[src/rtl/dcdl_ctrl_pkg.sv]
// Shared definitions for the DCDL lock controller: FSM states, code widths
// and the reset/entry values of the fine search.
package dcdl_ctrl_pkg;

    localparam int unsigned COARSE_N = 16;                // coarse delay cells
    localparam int unsigned C_W      = $clog2(COARSE_N + 1); // coarse count 0..16
    localparam int unsigned FINE_W   = 6;                 // fine code width
    localparam int unsigned Q_W      = 10;                // fine output port width
    localparam int unsigned K_W      = $clog2(FINE_W);    // SAR bit index width

    // Fine code with only the MSB set: first SAR trial value
    localparam logic [FINE_W-1:0] FINE_MID = FINE_W'(1 << (FINE_W - 1));
    // SAR starts on the MSB of the fine code
    localparam logic [K_W-1:0]    K_INIT   = K_W'(FINE_W - 1);

    typedef enum logic [1:0] {
        IDLE   = 2'd0,
        COARSE = 2'd1,
        FINE   = 2'd2,
        TRACK  = 2'd3
    } state_t;

endpackage

[src/rtl/dcdl_ctrl_therm_enc.sv]
// Coarse count to thermometer code: bit i is set exactly when i < c.
// Ports:
//   c        - coarse count, 0..COARSE_N
//   therm_c  - thermometer code (combinational)
module therm_enc
    import dcdl_ctrl_pkg::*;
(
    input  logic [C_W-1:0]      c,
    output logic [COARSE_N-1:0] therm_c
);

    always_comb begin
        therm_c = '0;
        for (int i = 0; i < int'(COARSE_N); i++) begin
            therm_c[i] = (C_W'(i) < c);
        end
    end

endmodule

[src/rtl/dcdl_ctrl.sv]
// Digitally-controlled delay line lock controller. Acquires lock with a
// linear coarse search, a 6-bit successive-approximation fine search, then
// tracks with a filtered fine code that carries/borrows into the coarse code.
// Ports:
//   clk_ref - reference clock, rising edge
//   rst     - synchronous active-high reset
//   en      - lock-acquisition enable; low returns to IDLE holding codes
//   pd_up   - phase detector: more delay needed
//   pd_dn   - phase detector: less delay needed
//   T / Tb  - coarse thermometer code and its complement (registered)
//   Q       - fine code, upper bits zero (registered)
//   lock    - high while tracking (registered)
module dcdl_ctrl
    import dcdl_ctrl_pkg::*;
#(
    parameter int unsigned SETTLE_CYC = 4,
    parameter int unsigned FILT_LEN   = 4
) (
    input  logic                clk_ref,
    input  logic                rst,
    input  logic                en,
    input  logic                pd_up,
    input  logic                pd_dn,
    output logic [COARSE_N-1:0] T,
    output logic [COARSE_N-1:0] Tb,
    output logic [Q_W-1:0]      Q,
    output logic                lock
);

    localparam int unsigned CNT_W = (SETTLE_CYC > 1) ? $clog2(SETTLE_CYC) : 1;
    localparam int unsigned A_W   = $clog2(FILT_LEN + 1) + 1;

    localparam logic [CNT_W-1:0]      CNT_LAST = CNT_W'(SETTLE_CYC - 1);
    localparam logic signed [A_W-1:0] A_MAX    = A_W'(FILT_LEN);
    localparam logic signed [A_W-1:0] A_MIN    = -A_MAX;
    localparam logic [C_W-1:0]        C_MAX    = C_W'(COARSE_N);

    state_t                state, state_nx;
    logic [C_W-1:0]        c, c_nx;
    logic [FINE_W-1:0]     f, f_nx;
    logic [K_W-1:0]        k, k_nx;
    logic signed [A_W-1:0] a, a_nx, a_step;
    logic [CNT_W-1:0]      cnt, cnt_nx;
    logic                  sample_c, is_up_c, is_dn_c;
    logic [COARSE_N-1:0]   therm_nx_c;

    // Thermometer code of the next coarse count so T lands with c
    therm_enc u_therm_enc (
        .c       (c_nx),
        .therm_c (therm_nx_c)
    );

    // Next-state, code update and settle/filter bookkeeping
    always_comb begin
        state_nx = state;
        c_nx     = c;
        f_nx     = f;
        k_nx     = k;
        a_nx     = a;
        a_step   = a;
        sample_c = (cnt == CNT_LAST);
        is_up_c  = pd_up & ~pd_dn;
        is_dn_c  = pd_dn & ~pd_up;
        // Free-running settle window: one sample every SETTLE_CYC cycles
        cnt_nx   = sample_c ? '0 : cnt + CNT_W'(1);

        case (state)
            IDLE: begin
                cnt_nx = '0;
                if (en) begin
                    state_nx = COARSE;
                end
            end

            COARSE: begin
                if (sample_c) begin
                    if (is_up_c) begin
                        if (c < C_MAX) begin
                            c_nx = c + C_W'(1);
                        end else begin
                            state_nx = FINE;
                            f_nx     = FINE_MID;
                            k_nx     = K_INIT;
                        end
                    end else if (is_dn_c) begin
                        if (c != '0) begin
                            c_nx = c - C_W'(1);
                        end
                        state_nx = FINE;
                        f_nx     = FINE_MID;
                        k_nx     = K_INIT;
                    end
                end
            end

            FINE: begin
                if (sample_c) begin
                    // Trial bit k is kept unless the detector asks for less delay
                    if (is_dn_c) begin
                        f_nx[k] = 1'b0;
                    end
                    if (k != '0) begin
                        f_nx[k - K_W'(1)] = 1'b1;
                        k_nx              = k - K_W'(1);
                    end else begin
                        state_nx = TRACK;
                        a_nx     = '0;
                    end
                end
            end

            TRACK: begin
                if (sample_c) begin
                    if (is_up_c) begin
                        a_step = a + A_W'(1);
                    end else if (is_dn_c) begin
                        a_step = a - A_W'(1);
                    end
                    a_nx = a_step;
                    // Fine code carries into / borrows from the coarse code
                    if (a_step == A_MAX) begin
                        a_nx = '0;
                        if (f != '1) begin
                            f_nx = f + FINE_W'(1);
                        end else if (c < C_MAX) begin
                            c_nx = c + C_W'(1);
                            f_nx = '0;
                        end
                    end else if (a_step == A_MIN) begin
                        a_nx = '0;
                        if (f != '0) begin
                            f_nx = f - FINE_W'(1);
                        end else if (c != '0) begin
                            c_nx = c - C_W'(1);
                            f_nx = '1;
                        end
                    end
                end
            end
        endcase

        // Any code change or state entry opens a fresh settle window
        if ((c_nx != c) || (f_nx != f) || (state_nx != state)) begin
            cnt_nx = '0;
        end

        // Disable wins over every decision and keeps the codes
        if (!en) begin
            state_nx = IDLE;
            c_nx     = c;
            f_nx     = f;
            k_nx     = K_INIT;
            a_nx     = '0;
            cnt_nx   = '0;
        end
    end

    // State, codes and registered outputs
    always_ff @(posedge clk_ref) begin
        if (rst) begin
            state <= IDLE;
            c     <= '0;
            f     <= '0;
            k     <= K_INIT;
            a     <= '0;
            cnt   <= '0;
            T     <= '0;
            Tb    <= '1;
            Q     <= '0;
            lock  <= 1'b0;
        end else begin
            state <= state_nx;
            c     <= c_nx;
            f     <= f_nx;
            k     <= k_nx;
            a     <= a_nx;
            cnt   <= cnt_nx;
            T     <= therm_nx_c;
            Tb    <= ~therm_nx_c;
            Q     <= Q_W'(f_nx);
            lock  <= (state_nx == TRACK);
        end
    end

endmodule

[config.mk]
export PLATFORM = ihp-sg13g2
export DESIGN_NAME = dcdl_ctrl
export DESIGN_NICKNAME = d
export VERILOG_FILES = /design/src/rtl/dcdl_ctrl_pkg.sv /design/src/rtl/dcdl_ctrl_therm_enc.sv /design/src/rtl/dcdl_ctrl.sv
export SDC_FILE = /design/constraint.sdc
export NUM_CORES = 1
export LEC_CHECK = 0
export BUFFER_PORTS_ARGS = -buffer_cell sg13g2_buf_2
export CAP_MARGIN = 0
export CORE_ASPECT_RATIO = 0.8
export CORE_MARGIN = 20
export CORE_UTILIZATION = 43
export CTS_BUF_LIST = sg13g2_buf_2 sg13g2_buf_4 sg13g2_buf_8
export DETAILED_ROUTE_END_ITERATION = 16
export GPL_TIMING_DRIVEN = 0
export PLACE_DENSITY = 0.66
export SLEW_MARGIN = 0
export SYNTH_ARGS = -nofsm -noshare
export SYNTH_HDL_FRONTEND = slang
export SYNTH_SLANG_ARGS = --single-unit
[constraint.sdc]
create_clock -name clk_ref -period 2.31 [get_ports clk_ref]
set_input_delay 0.462 -clock clk_ref [delete_from_list [all_inputs] [get_ports clk_ref]]
set_output_delay 0.462 -clock clk_ref [all_outputs]
set_load 0.005 [all_outputs]
[ihp-sg13g2_excerpts/config.mk]
# Excerpt of ihp-sg13g2/config.mk
# The design's config.mk overrides what is set with ?=.
export DONT_USE_CELLS += \
sg13g2_lgcp_1 \
sg13g2_sighold \
sg13g2_slgcp_1 \
sg13g2_dfrbp_2
export MIN_ROUTING_LAYER    ?= Metal2
export MAX_ROUTING_LAYER    ?= Metal5
[ihp-sg13g2_excerpts/tech.lef]
# Excerpt of ihp-sg13g2/lef/sg13g2_tech.lef
LAYER Metal2
  TYPE ROUTING ;
  DIRECTION VERTICAL ;
  PITCH 0.48 ;
  WIDTH 0.20 ;
END Metal2
LAYER Metal3
  TYPE ROUTING ;
  DIRECTION HORIZONTAL ;
  PITCH 0.42 ;
  WIDTH 0.20 ;
END Metal3
LAYER Metal4
  TYPE ROUTING ;
  DIRECTION VERTICAL ;
  PITCH 0.48 ;
  WIDTH 0.20 ;
END Metal4
LAYER Metal5
  TYPE ROUTING ;
  DIRECTION HORIZONTAL ;
  PITCH 0.42 ;
  WIDTH 0.20 ;
END Metal5
# Excerpt of ihp-sg13g2/lef/sg13g2_stdcell.lef
SITE CoreSite
  CLASS CORE ;
  SIZE 0.48 BY 3.78 ;
END CoreSite
[ihp-sg13g2_excerpts/setRC.tcl]
# Excerpt of ihp-sg13g2/setRC.tcl
# kohm/um and pF/um, for estimates until the routed wires are extracted.
set_layer_rc -layer Metal2 -resistance 2.53519E-03 -capacitance 1.69121E-04
set_layer_rc -layer Metal3 -resistance 1.54329E-03 -capacitance 1.82832E-04
set_layer_rc -layer Metal4 -resistance 6.31424E-04 -capacitance 1.66454E-04
set_layer_rc -layer Metal5 -resistance 6.84051E-04 -capacitance 8.57431E-05
set_wire_rc -signal -resistance 2.07259E-03 -capacitance 1.73072E-04
set_wire_rc -clock -resistance 2.48603E-03 -capacitance 1.44812E-04
[ihp-sg13g2_excerpts/cells.lib]
/* An excerpt, not the whole library; the values are those that the flow read. It holds, for a
   selection of cell families, the type with the most instances after synthesis. Some cells of the
   worst setup path after synthesis are included. Delay tables are given for some arcs of that path,
   cut to the rows and columns near its slews and loads. Where several tables fit an arc's edges,
   the slowest sets its delay; tables that set no delay on this path are left out. Further tables
   are examples, with their first few index points only. Everything else is left out. */
/* ihp-sg13g2/lib/sg13g2_stdcell_typ_1p20V_25C.lib */
library (sg13g2_stdcell_typ_1p20V_25C) {
  delay_model : table_lookup;
  capacitive_load_unit (1,pf);
  leakage_power_unit : "1pW";
  time_unit : "1ns";
  voltage_unit : "1V";
  nom_temperature : 25;
  nom_voltage : 1.2;
  operating_conditions (sg13g2_stdcell_typ_1p20V_25C) {
    process : 1;
    temperature : 25;
    voltage : 1.2;
  }
  power_lut_template (POWER_7x7ds1) {
    variable_1 : input_transition_time;
    variable_2 : total_output_net_capacitance;
  }
  lu_table_template (TIMING_DELAY_7x7ds1) {
    variable_1 : input_net_transition;
    variable_2 : total_output_net_capacitance;
  }
  power_lut_template (passive_POWER_7x1ds1) {
    variable_1 : input_transition_time;
  }
  cell (sg13g2_a21o_1) {
    area : 12.7008;
    pin (X) {
      direction : "output";
      function : "((A1*A2)+B1)";
      max_capacitance : 0.3;
      timing () {
        related_pin : "B1";
        timing_sense : positive_unate;
        timing_type : combinational;
        when : "(A1 * !A2)";
        cell_rise (TIMING_DELAY_7x7ds1) {
          index_1 ("0.0186, 0.0966, 0.174");
          index_2 ("0.001, 0.0234");
          values ( \
            "0.0528939, 0.119182", \
            "0.0869486, 0.154797", \
            "0.1082, 0.178382" \
          );
        }
      }
    }
    pin (A1) {
      direction : "input";
      capacitance : 0.00271758;
    }
    pin (A2) {
      direction : "input";
      capacitance : 0.00280734;
    }
    pin (B1) {
      direction : "input";
      capacitance : 0.00263163;
    }
  }
  cell (sg13g2_a21o_2) {
    area : 14.5152;
    pin (X) {
      direction : "output";
      function : "((A1*A2)+B1)";
      max_capacitance : 0.6;
      timing () {
        related_pin : "A2";
        timing_sense : positive_unate;
        timing_type : combinational;
        when : "!B1";
        cell_rise (TIMING_DELAY_7x7ds1) {
          index_1 ("0.0186, 0.0966");
          index_2 ("0.001, 0.0468");
          values ( \
            "0.0900747, 0.167416", \
            "0.124156, 0.202096" \
          );
        }
      }
    }
    pin (A1) {
      direction : "input";
      capacitance : 0.00289873;
    }
    pin (A2) {
      direction : "input";
      capacitance : 0.00289238;
    }
    pin (B1) {
      direction : "input";
      capacitance : 0.00274853;
    }
  }
  cell (sg13g2_a21oi_1) {
    area : 9.072;
    cell_leakage_power : 114.477;
    pin (Y) {
      direction : "output";
      function : "!((A1*A2)+B1)";
      max_capacitance : 0.3;
    }
    pin (A1) {
      direction : "input";
      capacitance : 0.00301392;
    }
    pin (A2) {
      direction : "input";
      capacitance : 0.00304949;
    }
    pin (B1) {
      direction : "input";
      capacitance : 0.00287829;
    }
  }
  cell (sg13g2_and2_1) {
    area : 9.072;
    pin (X) {
      direction : "output";
      function : "(A*B)";
      max_capacitance : 0.3;
      timing () {
        related_pin : "B";
        timing_sense : positive_unate;
        timing_type : combinational;
        cell_rise (TIMING_DELAY_7x7ds1) {
          index_1 ("0.0186, 0.0966, 0.174");
          index_2 ("0.001, 0.0234");
          values ( \
            "0.0708644, 0.139707", \
            "0.101782, 0.171414", \
            "0.12286, 0.19369" \
          );
        }
      }
    }
    pin (A) {
      direction : "input";
      capacitance : 0.00254256;
    }
    pin (B) {
      direction : "input";
      capacitance : 0.00253612;
    }
  }
  cell (sg13g2_buf_4) {
    area : 14.5152;
    pin (X) {
      direction : "output";
      function : "A";
      max_capacitance : 1.2;
      timing () {
        related_pin : "A";
        timing_sense : positive_unate;
        timing_type : combinational;
        cell_fall (TIMING_DELAY_7x7ds1) {
          index_1 ("0.0186, 0.0966, 0.174");
          index_2 ("0.001, 0.0936");
          values ( \
            "0.0624446, 0.126646", \
            "0.0998451, 0.165055", \
            "0.124525, 0.191821" \
          );
        }
      }
    }
    pin (A) {
      direction : "input";
      capacitance : 0.00370215;
    }
  }
  cell (sg13g2_dfrbpq_1) {
    area : 48.9888;
    cell_leakage_power : 510.516;
    pin (Q) {
      direction : "output";
      function : "IQ";
      max_capacitance : 0.3;
    }
    pin (CLK) {
      direction : "input";
      capacitance : 0.00276968;
      internal_power () {
        rise_power (passive_POWER_7x1ds1) {
          index_1 ("0.0186, 0.0966");
          values ( \
            "0.0110468, 0.0106605" \
          );
        }
      }
    }
    pin (D) {
      direction : "input";
      capacitance : 0.00141962;
    }
    pin (RESET_B) {
      direction : "input";
      capacitance : 0.00508666;
    }
    ff (IQ,IQN) {
      clear : "RESET_B'";
      clocked_on : "CLK";
      next_state : "D";
    }
  }
  cell (sg13g2_mux2_1) {
    area : 18.144;
    pin (X) {
      direction : "output";
      function : "(!S*A0)+(S*A1)";
      max_capacitance : 0.3;
      timing () {
        related_pin : "S";
        timing_sense : negative_unate;
        timing_type : combinational;
        when : "(A0 * !A1)";
        cell_fall (TIMING_DELAY_7x7ds1) {
          index_1 ("0.0186, 0.0966");
          index_2 ("0.001, 0.0234");
          values ( \
            "0.138607, 0.204684", \
            "0.171992, 0.237997" \
          );
        }
      }
    }
    pin (A0) {
      direction : "input";
      capacitance : 0.00278055;
    }
    pin (A1) {
      direction : "input";
      capacitance : 0.00288461;
    }
    pin (S) {
      direction : "input";
      capacitance : 0.00505031;
    }
  }
  cell (sg13g2_nand2b_1) {
    area : 9.072;
    pin (Y) {
      direction : "output";
      function : "!(!A_N*B)";
      max_capacitance : 0.3;
      timing () {
        related_pin : "B";
        timing_sense : negative_unate;
        timing_type : combinational;
        cell_fall (TIMING_DELAY_7x7ds1) {
          index_1 ("0.0186, 0.0966");
          index_2 ("0.001, 0.0234");
          values ( \
            "0.0378554, 0.132506", \
            "0.0611691, 0.167966" \
          );
        }
      }
    }
    pin (A_N) {
      direction : "input";
      capacitance : 0.00224218;
    }
    pin (B) {
      direction : "input";
      capacitance : 0.00302537;
    }
  }
  cell (sg13g2_nor2_1) {
    area : 7.2576;
    cell_leakage_power : 82.9235;
    pin (Y) {
      direction : "output";
      function : "!(A+B)";
      max_capacitance : 0.3;
    }
    pin (A) {
      direction : "input";
      capacitance : 0.00304068;
    }
    pin (B) {
      direction : "input";
      capacitance : 0.00291906;
    }
  }
  cell (sg13g2_nor3_1) {
    area : 9.072;
    pin (Y) {
      direction : "output";
      function : "!(A+B+C)";
      max_capacitance : 0.3;
      timing () {
        related_pin : "B";
        timing_sense : negative_unate;
        timing_type : combinational;
        cell_rise (TIMING_DELAY_7x7ds1) {
          index_1 ("0.0186, 0.0966");
          index_2 ("0.001, 0.0234");
          values ( \
            "0.0713288, 0.270165", \
            "0.0964829, 0.298894" \
          );
        }
      }
    }
    pin (A) {
      direction : "input";
      capacitance : 0.00301098;
    }
    pin (B) {
      direction : "input";
      capacitance : 0.00302226;
    }
    pin (C) {
      direction : "input";
      capacitance : 0.00289876;
    }
  }
  cell (sg13g2_o21ai_1) {
    area : 9.072;
    cell_leakage_power : 126.64;
    pin (Y) {
      direction : "output";
      function : "!((A1+A2)*B1)";
      max_capacitance : 0.3;
      internal_power () {
        related_pin : "B1";
        rise_power (POWER_7x7ds1) {
          index_1 ("0.0186, 0.0966, 0.174");
          index_2 ("0.001, 0.0234, 0.039");
          values ( \
            "0.00172614, 0.00224959, 0.00224182", \
            "0.00156982, 0.00200902, 0.00204874", \
            "0.00172095, 0.00186158, 0.00200056" \
          );
        }
      }
    }
    pin (A1) {
      direction : "input";
      capacitance : 0.00337155;
    }
    pin (A2) {
      direction : "input";
      capacitance : 0.0033406;
    }
    pin (B1) {
      direction : "input";
      capacitance : 0.00320963;
    }
  }
}
# ---- Yosys cells after proc, flatten, opt, wreduce, memory -nomap -nowiden
# Index checks and enable logic that the tools add are counted.
dict set report op_classes {
  n_bitwise 9
  shift 0
  order_cmp 21
  reduce_logical 14
  add_sub_neg 8
  div 0
  eq_ne 18
  multipliers 0
  mux 60
}
# operator count
set ops {}
lappend ops {{2-to-1 mux 6 bit} 17}
lappend ops {{2-to-1 mux 5 bit} 11}
lappend ops {{less-than comparator 4 x 5 -> 1 bit, first input constant} 8}
lappend ops {{2-to-1 mux 4 bit} 9}
lappend ops {{less-than comparator 3 x 5 -> 1 bit, first input constant} 4}
lappend ops {{2-to-1 mux 3 bit} 6}
lappend ops {{one-hot mux 6 bit (3 select lines)} 1}
lappend ops {{2-to-1 mux 2 bit} 8}
lappend ops {{inverter 16 bit} 1}
lappend ops {{less-than comparator 1 x 5 -> 1 bit, first input constant} 2}
lappend ops {{less-than comparator 2 x 5 -> 1 bit, first input constant} 2}
lappend ops {{!= test 2 bit, second input constant} 5}
lappend ops {{one-hot mux 5 bit (2 select lines)} 1}
lappend ops {{== test 2 bit, second input constant} 4}
lappend ops {{less-than comparator 3 x 4 -> 1 bit, second input constant} 2}
lappend ops {{one-hot mux 4 bit (2 select lines)} 1}
lappend ops {{adder 6 x 1 -> 6 bit, second input constant} 1}
lappend ops {{bitwise AND 6 bit} 1}
lappend ops {{demux 1 bit (select 3 bit)} 2}
lappend ops {{greater-or-equal comparator 3 x 1 -> 1 bit, second input constant} 2}
lappend ops {{!= test 3 bit, second input constant} 2}
lappend ops {{!= test 6 bit} 1}
lappend ops {{!= test 6 bit, second input constant} 1}
lappend ops {{inverter 6 bit} 1}
lappend ops {{30 further kinds} 37}
dict set report totals {
  reg_bits 59
  word_cells 140
  latch_bits 0
  mem_bits_rw 0
  mem_count 0
  output_inout_bits 43
  inputBits 5
  romBits 0
}

# ---- Depth between registers and ports, before layout
dict set report depth {
  word_depth 17
  depth_mapped 13
}

# ---- Modules after synthesis
# A second synthesis with hierarchy kept.
dict set report unflattened {
  hier_cells 499
  hier_area_um2 6954.2
}
# mod instances cells_per_inst seq_area_each_um2 area_each_um2
set modules_own_cells {}
lappend modules_own_cells {dcdl_ctrl 1 471 2694.4 6727.4}
lappend modules_own_cells {therm_enc 1 28 0.0 226.8}

# ---- Worst setup path after synthesis
# No wires, ideal clock.
dict set report synth_path {
  kind {input to register}
  start {input pd_up}
  end {register Tb[4]}
  path_buffers 4
  required_ns 2.193
  path_stages 12
  arrival_time_ns 1.700
  setup_ns 0.117
  slack_ns 0.494
  path_cell_list {buf_8 > nand2b_1 > buf_4 > nor3_1 > a21o_1 > buf_4 > mux2_1 > a221oi_1 > and2_1 > buf_2 > a21o_2 > a21o_1}
}
dict set report synth_via {
  elab_chain_cells 14
}
# element line_no
set synth_lines {}
lappend synth_lines {{start: declaration} dcdl_ctrl.sv:22} ;# input logic pd_up,
lappend synth_lines {{inverter 1 bit} dcdl_ctrl.sv:63} ;# is_dn_c = pd_dn & ~pd_up;
lappend synth_lines {{bitwise AND 1 bit} dcdl_ctrl.sv:63}
lappend synth_lines {{2-to-1 mux 4 bit} dcdl_ctrl.sv:116} ;# end else if (is_dn_c) begin
lappend synth_lines {{2-to-1 mux 4 bit} dcdl_ctrl.sv:114} ;# if (is_up_c) begin
lappend synth_lines {{2-to-1 mux 4 bit} dcdl_ctrl.sv:113} ;# if (sample_c) begin
lappend synth_lines {{2-to-1 mux 4 bit} dcdl_ctrl.sv:67} ;# case (state)
lappend synth_lines {{== test 4 x 3 -> 1 bit} dcdl_ctrl.sv:129} ;# end else if (a_step == A_MIN) begin
lappend synth_lines {{2-to-1 mux 5 bit} dcdl_ctrl.sv:129}
lappend synth_lines {{2-to-1 mux 5 bit} dcdl_ctrl.sv:121} ;# if (a_step == A_MAX) begin
lappend synth_lines {{2-to-1 mux 5 bit} dcdl_ctrl.sv:113}
lappend synth_lines {{one-hot mux 5 bit (2 select lines) (*)} dcdl_ctrl.sv:67}
lappend synth_lines {{2-to-1 mux 5 bit (*)} dcdl_ctrl.sv:148} ;# if (!en) begin
lappend synth_lines {{less-than comparator 3 x 5 -> 1 bit (*)} dcdl_ctrl_therm_enc.sv:15} ;# therm_c[i] = (C_W'(i) < c);
lappend synth_lines {{inverter 16 bit (*)} dcdl_ctrl.sv:179} ;# Tb <= ~therm_nx_c;
lappend synth_lines {{end signal: assignment} dcdl_ctrl.sv:179}
lappend synth_lines {{end: declaration} dcdl_ctrl.sv:25} ;# output logic [COARSE_N-1:0] Tb,
# Mark *: on every way between the ends. The rest lies on a longest branch, timed or not. The select of a mux whose other input is x is not followed.
# A chain may end at the register's enable or synchronous reset.

# ---- Final worst setup path
dict set report layout_path {
  start {register f[3]}
  end {register Tb[2]}
}
dict set report layout_via {
  elab_chain_cells 9
}
# element line_no
set layout_lines {}
lappend layout_lines {{start: declaration} dcdl_ctrl.sv:40} ;# logic [FINE_W-1:0] f, f_nx;
lappend layout_lines {{start signal: assignment} dcdl_ctrl.sv:174} ;# f <= f_nx;
lappend layout_lines {{nonzero test 6 bit} dcdl_ctrl.sv:131} ;# if (f != '0) begin
lappend layout_lines {{2-to-1 mux 5 bit} dcdl_ctrl.sv:131}
lappend layout_lines {{2-to-1 mux 5 bit} dcdl_ctrl.sv:129}
lappend layout_lines {{2-to-1 mux 5 bit (*)} dcdl_ctrl.sv:121}
lappend layout_lines {{2-to-1 mux 5 bit (*)} dcdl_ctrl.sv:113}
lappend layout_lines {{one-hot mux 5 bit (2 select lines) (*)} dcdl_ctrl.sv:67}
lappend layout_lines {{2-to-1 mux 5 bit (*)} dcdl_ctrl.sv:148}
lappend layout_lines {{less-than comparator 2 x 5 -> 1 bit (*)} dcdl_ctrl_therm_enc.sv:15}
lappend layout_lines {{inverter 16 bit (*)} dcdl_ctrl.sv:179}
# Mark *: on every way between the ends. The rest lies on a longest branch, timed or not.

# ---- Cells and area after synthesis, for the excerpt's cell types
# cell_type count total_area_um2
set synth_cell_usage {}
lappend synth_cell_usage {dfrbpq_1 54 2645.4}
lappend synth_cell_usage {nor2_1 43 312.1}
lappend synth_cell_usage {o21ai_1 41 372.0}
lappend synth_cell_usage {a21oi_1 35 317.5}
lappend synth_cell_usage {nor3_1 20 181.4}
lappend synth_cell_usage {a21o_1 17 215.9}
lappend synth_cell_usage {and2_1 17 154.2}
lappend synth_cell_usage {nand2b_1 11 99.8}
lappend synth_cell_usage {buf_4 7 101.6}
lappend synth_cell_usage {mux2_1 3 54.4}
lappend synth_cell_usage {a21o_2 2 29.0}
lappend synth_cell_usage {{other types (31)} 206 2078.8}
lappend synth_cell_usage {total 456 6562.2}

# ---- Slew, load and delay along the worst setup path after synthesis
# No wires, ideal clock.
dict set report synth_launch {
  kind {input to register}
  input_arrival_ns 0.4620
}
# cell_type arc edges in_slew_ns fanout output_load_pF arc_delay_ns out_arrival_ns
set synth_path_arcs {}
lappend synth_path_arcs {buf_8 {A to X} {rise to rise} 0.0000 8 0.0276 0.0572 0.5192}
lappend synth_path_arcs {nand2b_1 {B to Y} {rise to fall} 0.0264 1 0.0036 0.0511 0.5703}
lappend synth_path_arcs {buf_4 {A to X} {fall to fall} 0.0363 8 0.0241 0.0870 0.6573}
lappend synth_path_arcs {nor3_1 {B to Y} {fall to rise} 0.0337 2 0.0085 0.1428 0.8001}
lappend synth_path_arcs {a21o_1 {B1 to X} {rise to rise} 0.1484 1 0.0039 0.1100 0.9102}
lappend synth_path_arcs {buf_4 {A to X} {rise to rise} 0.0343 8 0.0267 0.1003 1.0105}
lappend synth_path_arcs {mux2_1 {S to X} {rise to fall} 0.0441 2 0.0058 0.1636 1.1741}
lappend synth_path_arcs {a221oi_1 {B1 to Y} {fall to rise} 0.0447 2 0.0057 0.1466 1.3207}
lappend synth_path_arcs {and2_1 {B to X} {rise to rise} 0.1408 1 0.0027 0.1190 1.4397}
lappend synth_path_arcs {buf_2 {A to X} {rise to rise} 0.0281 5 0.0143 0.0810 1.5208}
lappend synth_path_arcs {a21o_2 {A2 to X} {rise to rise} 0.0412 4 0.0100 0.1151 1.6359}
lappend synth_path_arcs {a21o_1 {B1 to X} {rise to rise} 0.0406 1 0.0014 0.0637 1.6996}
dict set report synth_capture {
  arrival_time_ns 1.6996
  required_ns 2.1933
  slack_ns 0.4937
}

==> summary.md <==
| Metric | Value |
|---|---|
| Status | complete, no violations |
| Top Family by Delay on Critical Path | buffers and inverters |
| Endpoint class of the critical path | flip-flop |
| CP cell instances | buf_16 > buf_1 > nand4_1 > buf_2 > nor3_2 > xnor2_1 > a221oi_1 > a221oi_1 > buf_4 > buf_1 > nand2b_2 > and2_2 > a21o_1 |
| Clock root buffer | buf_4 |
| Die height | 150 um |
| Tap Count | 0 |
| Max incr delay on CP | 230 ps |
| Drt first pass iters | 4 |
| DR vias/cell | 6.05 |
| Gp weighted congestion | 0.495 |
| Top-count cell post-synth | dfrbpq_1 |
| Post-DP HPWL | 11,500 um |
| H-tree levels | 3 |
| DRT iter0 DRCs | 244 |
| Cell Area, Synth | 6560 um^2 |
| Slew Viols, Final | 0 |
| Fin crit period | approximately 2100 ps |
| Slowest stage cell, crit path | dfrbpq_1 |
| Vias in the first global route | 3,546 |
| Post-synth top area share | 40.3% |
| Arrival time of the worst setup path | 2240 ps |
| Final period util | 91.6% |
| Final Net Count | 594 |
| Initial antenna violation count | 0 |
| Final wirelength | between 10,000 and 15,000 um |
| Fin util | 52.6% |
| Initial Util | roughly 45% |
| Die Width | 178 um |
| Post-route cell area | 7670 um^2 |
| Top cells by area, synth | dfrbpq_1 40%, o21ai_1 5.7%, a21oi_1 4.8% |
| Num CTS Buffers | 9 |
| DRC | 0 |
| Worst Hold Launch | cnt[0] |
| Most area-hungry cell type in the Yosys netlist | dfrbpq_1 |
| Max Clk Rate | ~470 MHz |
| Max_cap viols | 0 |
| CTS Sinks | 54 |
| ANT nets after route | 0 |
| Setup slack, reg-to-reg | 190 ps |
| Setup violations, final | 0 |
| Top_reg_cell synth | dfrbpq_1 |
| CP required | 2430 ps |
| Fin Hold WS | 327 ps |
| First-pass GRT wire length | 22,700 um |
| Pins over their fanout limit | 0 |
| Via Count | 3,561 |
| Worst setup slack after layout | 194 ps |
| Clock Skew | 14.3 ps |
| Largest net degree at the start of global routing | 9 |
| # resized after CTS | 0 |
| Clock Tree Buf Depth | 2 |
| Synth cell count leaders | 54 x dfrbpq_1, 43 x nor2_1, 41 x o21ai_1, 35 x a21oi_1, 35 x nand2_1 |
| N_diodes | 0 |
| Num rows | 28 |
| Final Hold Vio Count | 0 |
| Mapped Cells | around 460 |
| Critical-path maximum fanout | 8 |
| IO buf count | a little over 40 |
| Placed cell areas | 7500 um^2 |
| R2R depth | 13 |
| Worst Hold Endpoint | cnt[0] |
| Synth cell types | 42 |
| Maximum VDD drop | 3.35 mV |
| Clock slew at reported path FFs | 50 ps |
| CTS tree | built |
| I/O pins | 48 |
| Final instance count without filler cells | between 500 and 600 |
| GRT Resource Usage Total | about 7.4% |
| Min-Delay Path Depth | 1 |
| Synthesis-stage register bit count | 54 |
| Syn avg cell area | 14.4 um^2 |
| CP Buf/Inv Count | 5 |
| Type of the worst setup path | flip-flop to flip-flop |
| R2R Path End | Tb[2] |
| Overall power | 1.66 mW |
| Grt ovf | 0 |
| Die area | 26,800 um^2 |
| Crit start category | flip-flop |
| Slew margin rel. | a little over four fifths |
| Routed wire length per instance | between 20 and 25 um |
| Core box area | 14,600 um^2 |
| Min-Delay Path Class | flip-flop to flip-flop |
| Skew-Pair Late Insertion Delay | between 200 and 250 ps |
| Seq/Total Area, Yosys | 40.3% |
| Ratio of cells with drive above 1 in the final layout | 16.0% |
| TNS Setup | 0 ps |
| Power Density | 217 nW/um^2 |
| Crit path launch | f[3] |
| Unrepaired setup endpoints after global routing | no |
| Fillers | 871 |
| Pre-CTS setup slack | 41.2 ps |
| Reg-to-reg startpoint | f[3] |
| Area grow syn2layout | 16.8% |
| Worst-Margin Slew | about 410 ps |
| Placed cell count | 575 |
| Leak pwr | 462 nW |
| Warnings from Yosys | 1 |
[flip-flops by register name, summed over array words and instances, names as in the netlist]
name / cells
lock: 1
a: 4
state: 2
T: 16
c: 4
f: 6
cnt: 2
Tb: 16
k: 3
[layer usage]
metal	GRT usage (%)	vias to the layer above	wire length [um]
Metal5	0	-	34
Metal4	0.209	4	745
Metal3	13.1	137	6980
Metal2	16.8	1597	6880
Metal1	-	1823	-
[worst max-delay path by stage]
stage | to | slack [ps] | cells past startpoint
after global routing | Tb[2] | 60 | 13
final | Tb[2] | 190 | 13
after global placement | Tb[4] | 190 | 11
after floorplan | Tb[4] | 490 | 12
after detailed placement | Tb[2] | 40 | 12
after CTS | Tb[2] | 7 | 12
[cell type report]
class | count | area, um^2 | share of cell area [%]
repair buffers | 66 | 555 | 7.24
multi-input cells | 336 | 3320 | 43.3
plain buffers | 44 | 475 | 6.20
clock buffers | 9 | 131 | 1.70
clock inverters | 2 | 10.9 | 0.142
tie cells | 58 | 421 | 5.49
flip-flops and latches | 54 | 2650 | 34.5
inverters | 20 | 111 | 1.44
[cells in the final DEF, fill, tap and decap left out, types with 4 or more instances in the layout]
master	count
dfrbpq_1	54
tiehi	54
buf_2	52
buf_1	47
nor2_1	43
o21ai_1	41
nand2_1	35
a21oi_1	35
inv_1	21
nor3_1	20
a21o_1	17
and2_1	17
buf_4	16
nand3_1	13
a22oi_1	13
nand2b_1	11
nor2b_1	10
nor4_1	10
a221oi_1	10
or2_1	8
nand4_1	7
a21oi_2	5
or3_1	5
nor3_2	5
xnor2_1	5
or4_1	4
tielo	4
[where the power goes]
part | internal, mW | switching, mW
Sequential | 1.22 | 0.00179
Combinational | 0.0264 | 0.0523
Clock | 0.147 | 0.214
Total | 1.39 | 0.268
[timing repair]
| action | in CTS | in global routing |
|---|---|---|
| hold endpoints to repair | 0 | 0 |
| setup buffers | 0 | 3 |
| setup endpoints to repair | 0 | 17 |
| hold buffers | 0 | 0 |
[worst reg2reg max path, stage delays in order (launching register included)]
cell and delay [ps]:
dfrbpq_1 230, buf_16 100, buf_1 170, nand4_1 130
buf_2 120, nor3_2 150, xnor2_1 130, a221oi_1 90
a221oi_1 170, buf_4 150, buf_1 180, nand2b_2 150
and2_2 130, a21o_1 110
[kinds of logic (layout without fill, tap and decap cells)]
kind of cell,after synthesis,count (layout),share of synthesized area (%)
AND/OR/NAND/NOR,204,204,28.7
AO/OA/AOI/OAI,123,123,19.7
buffers and inverters,64,141,8.93
flip-flops,54,54,40.3
XOR/XNOR,6,6,1.33
multiplexers,3,3,0.829
other,2,58,0.221
Note: power is estimated with default switching activity, not from simulation.
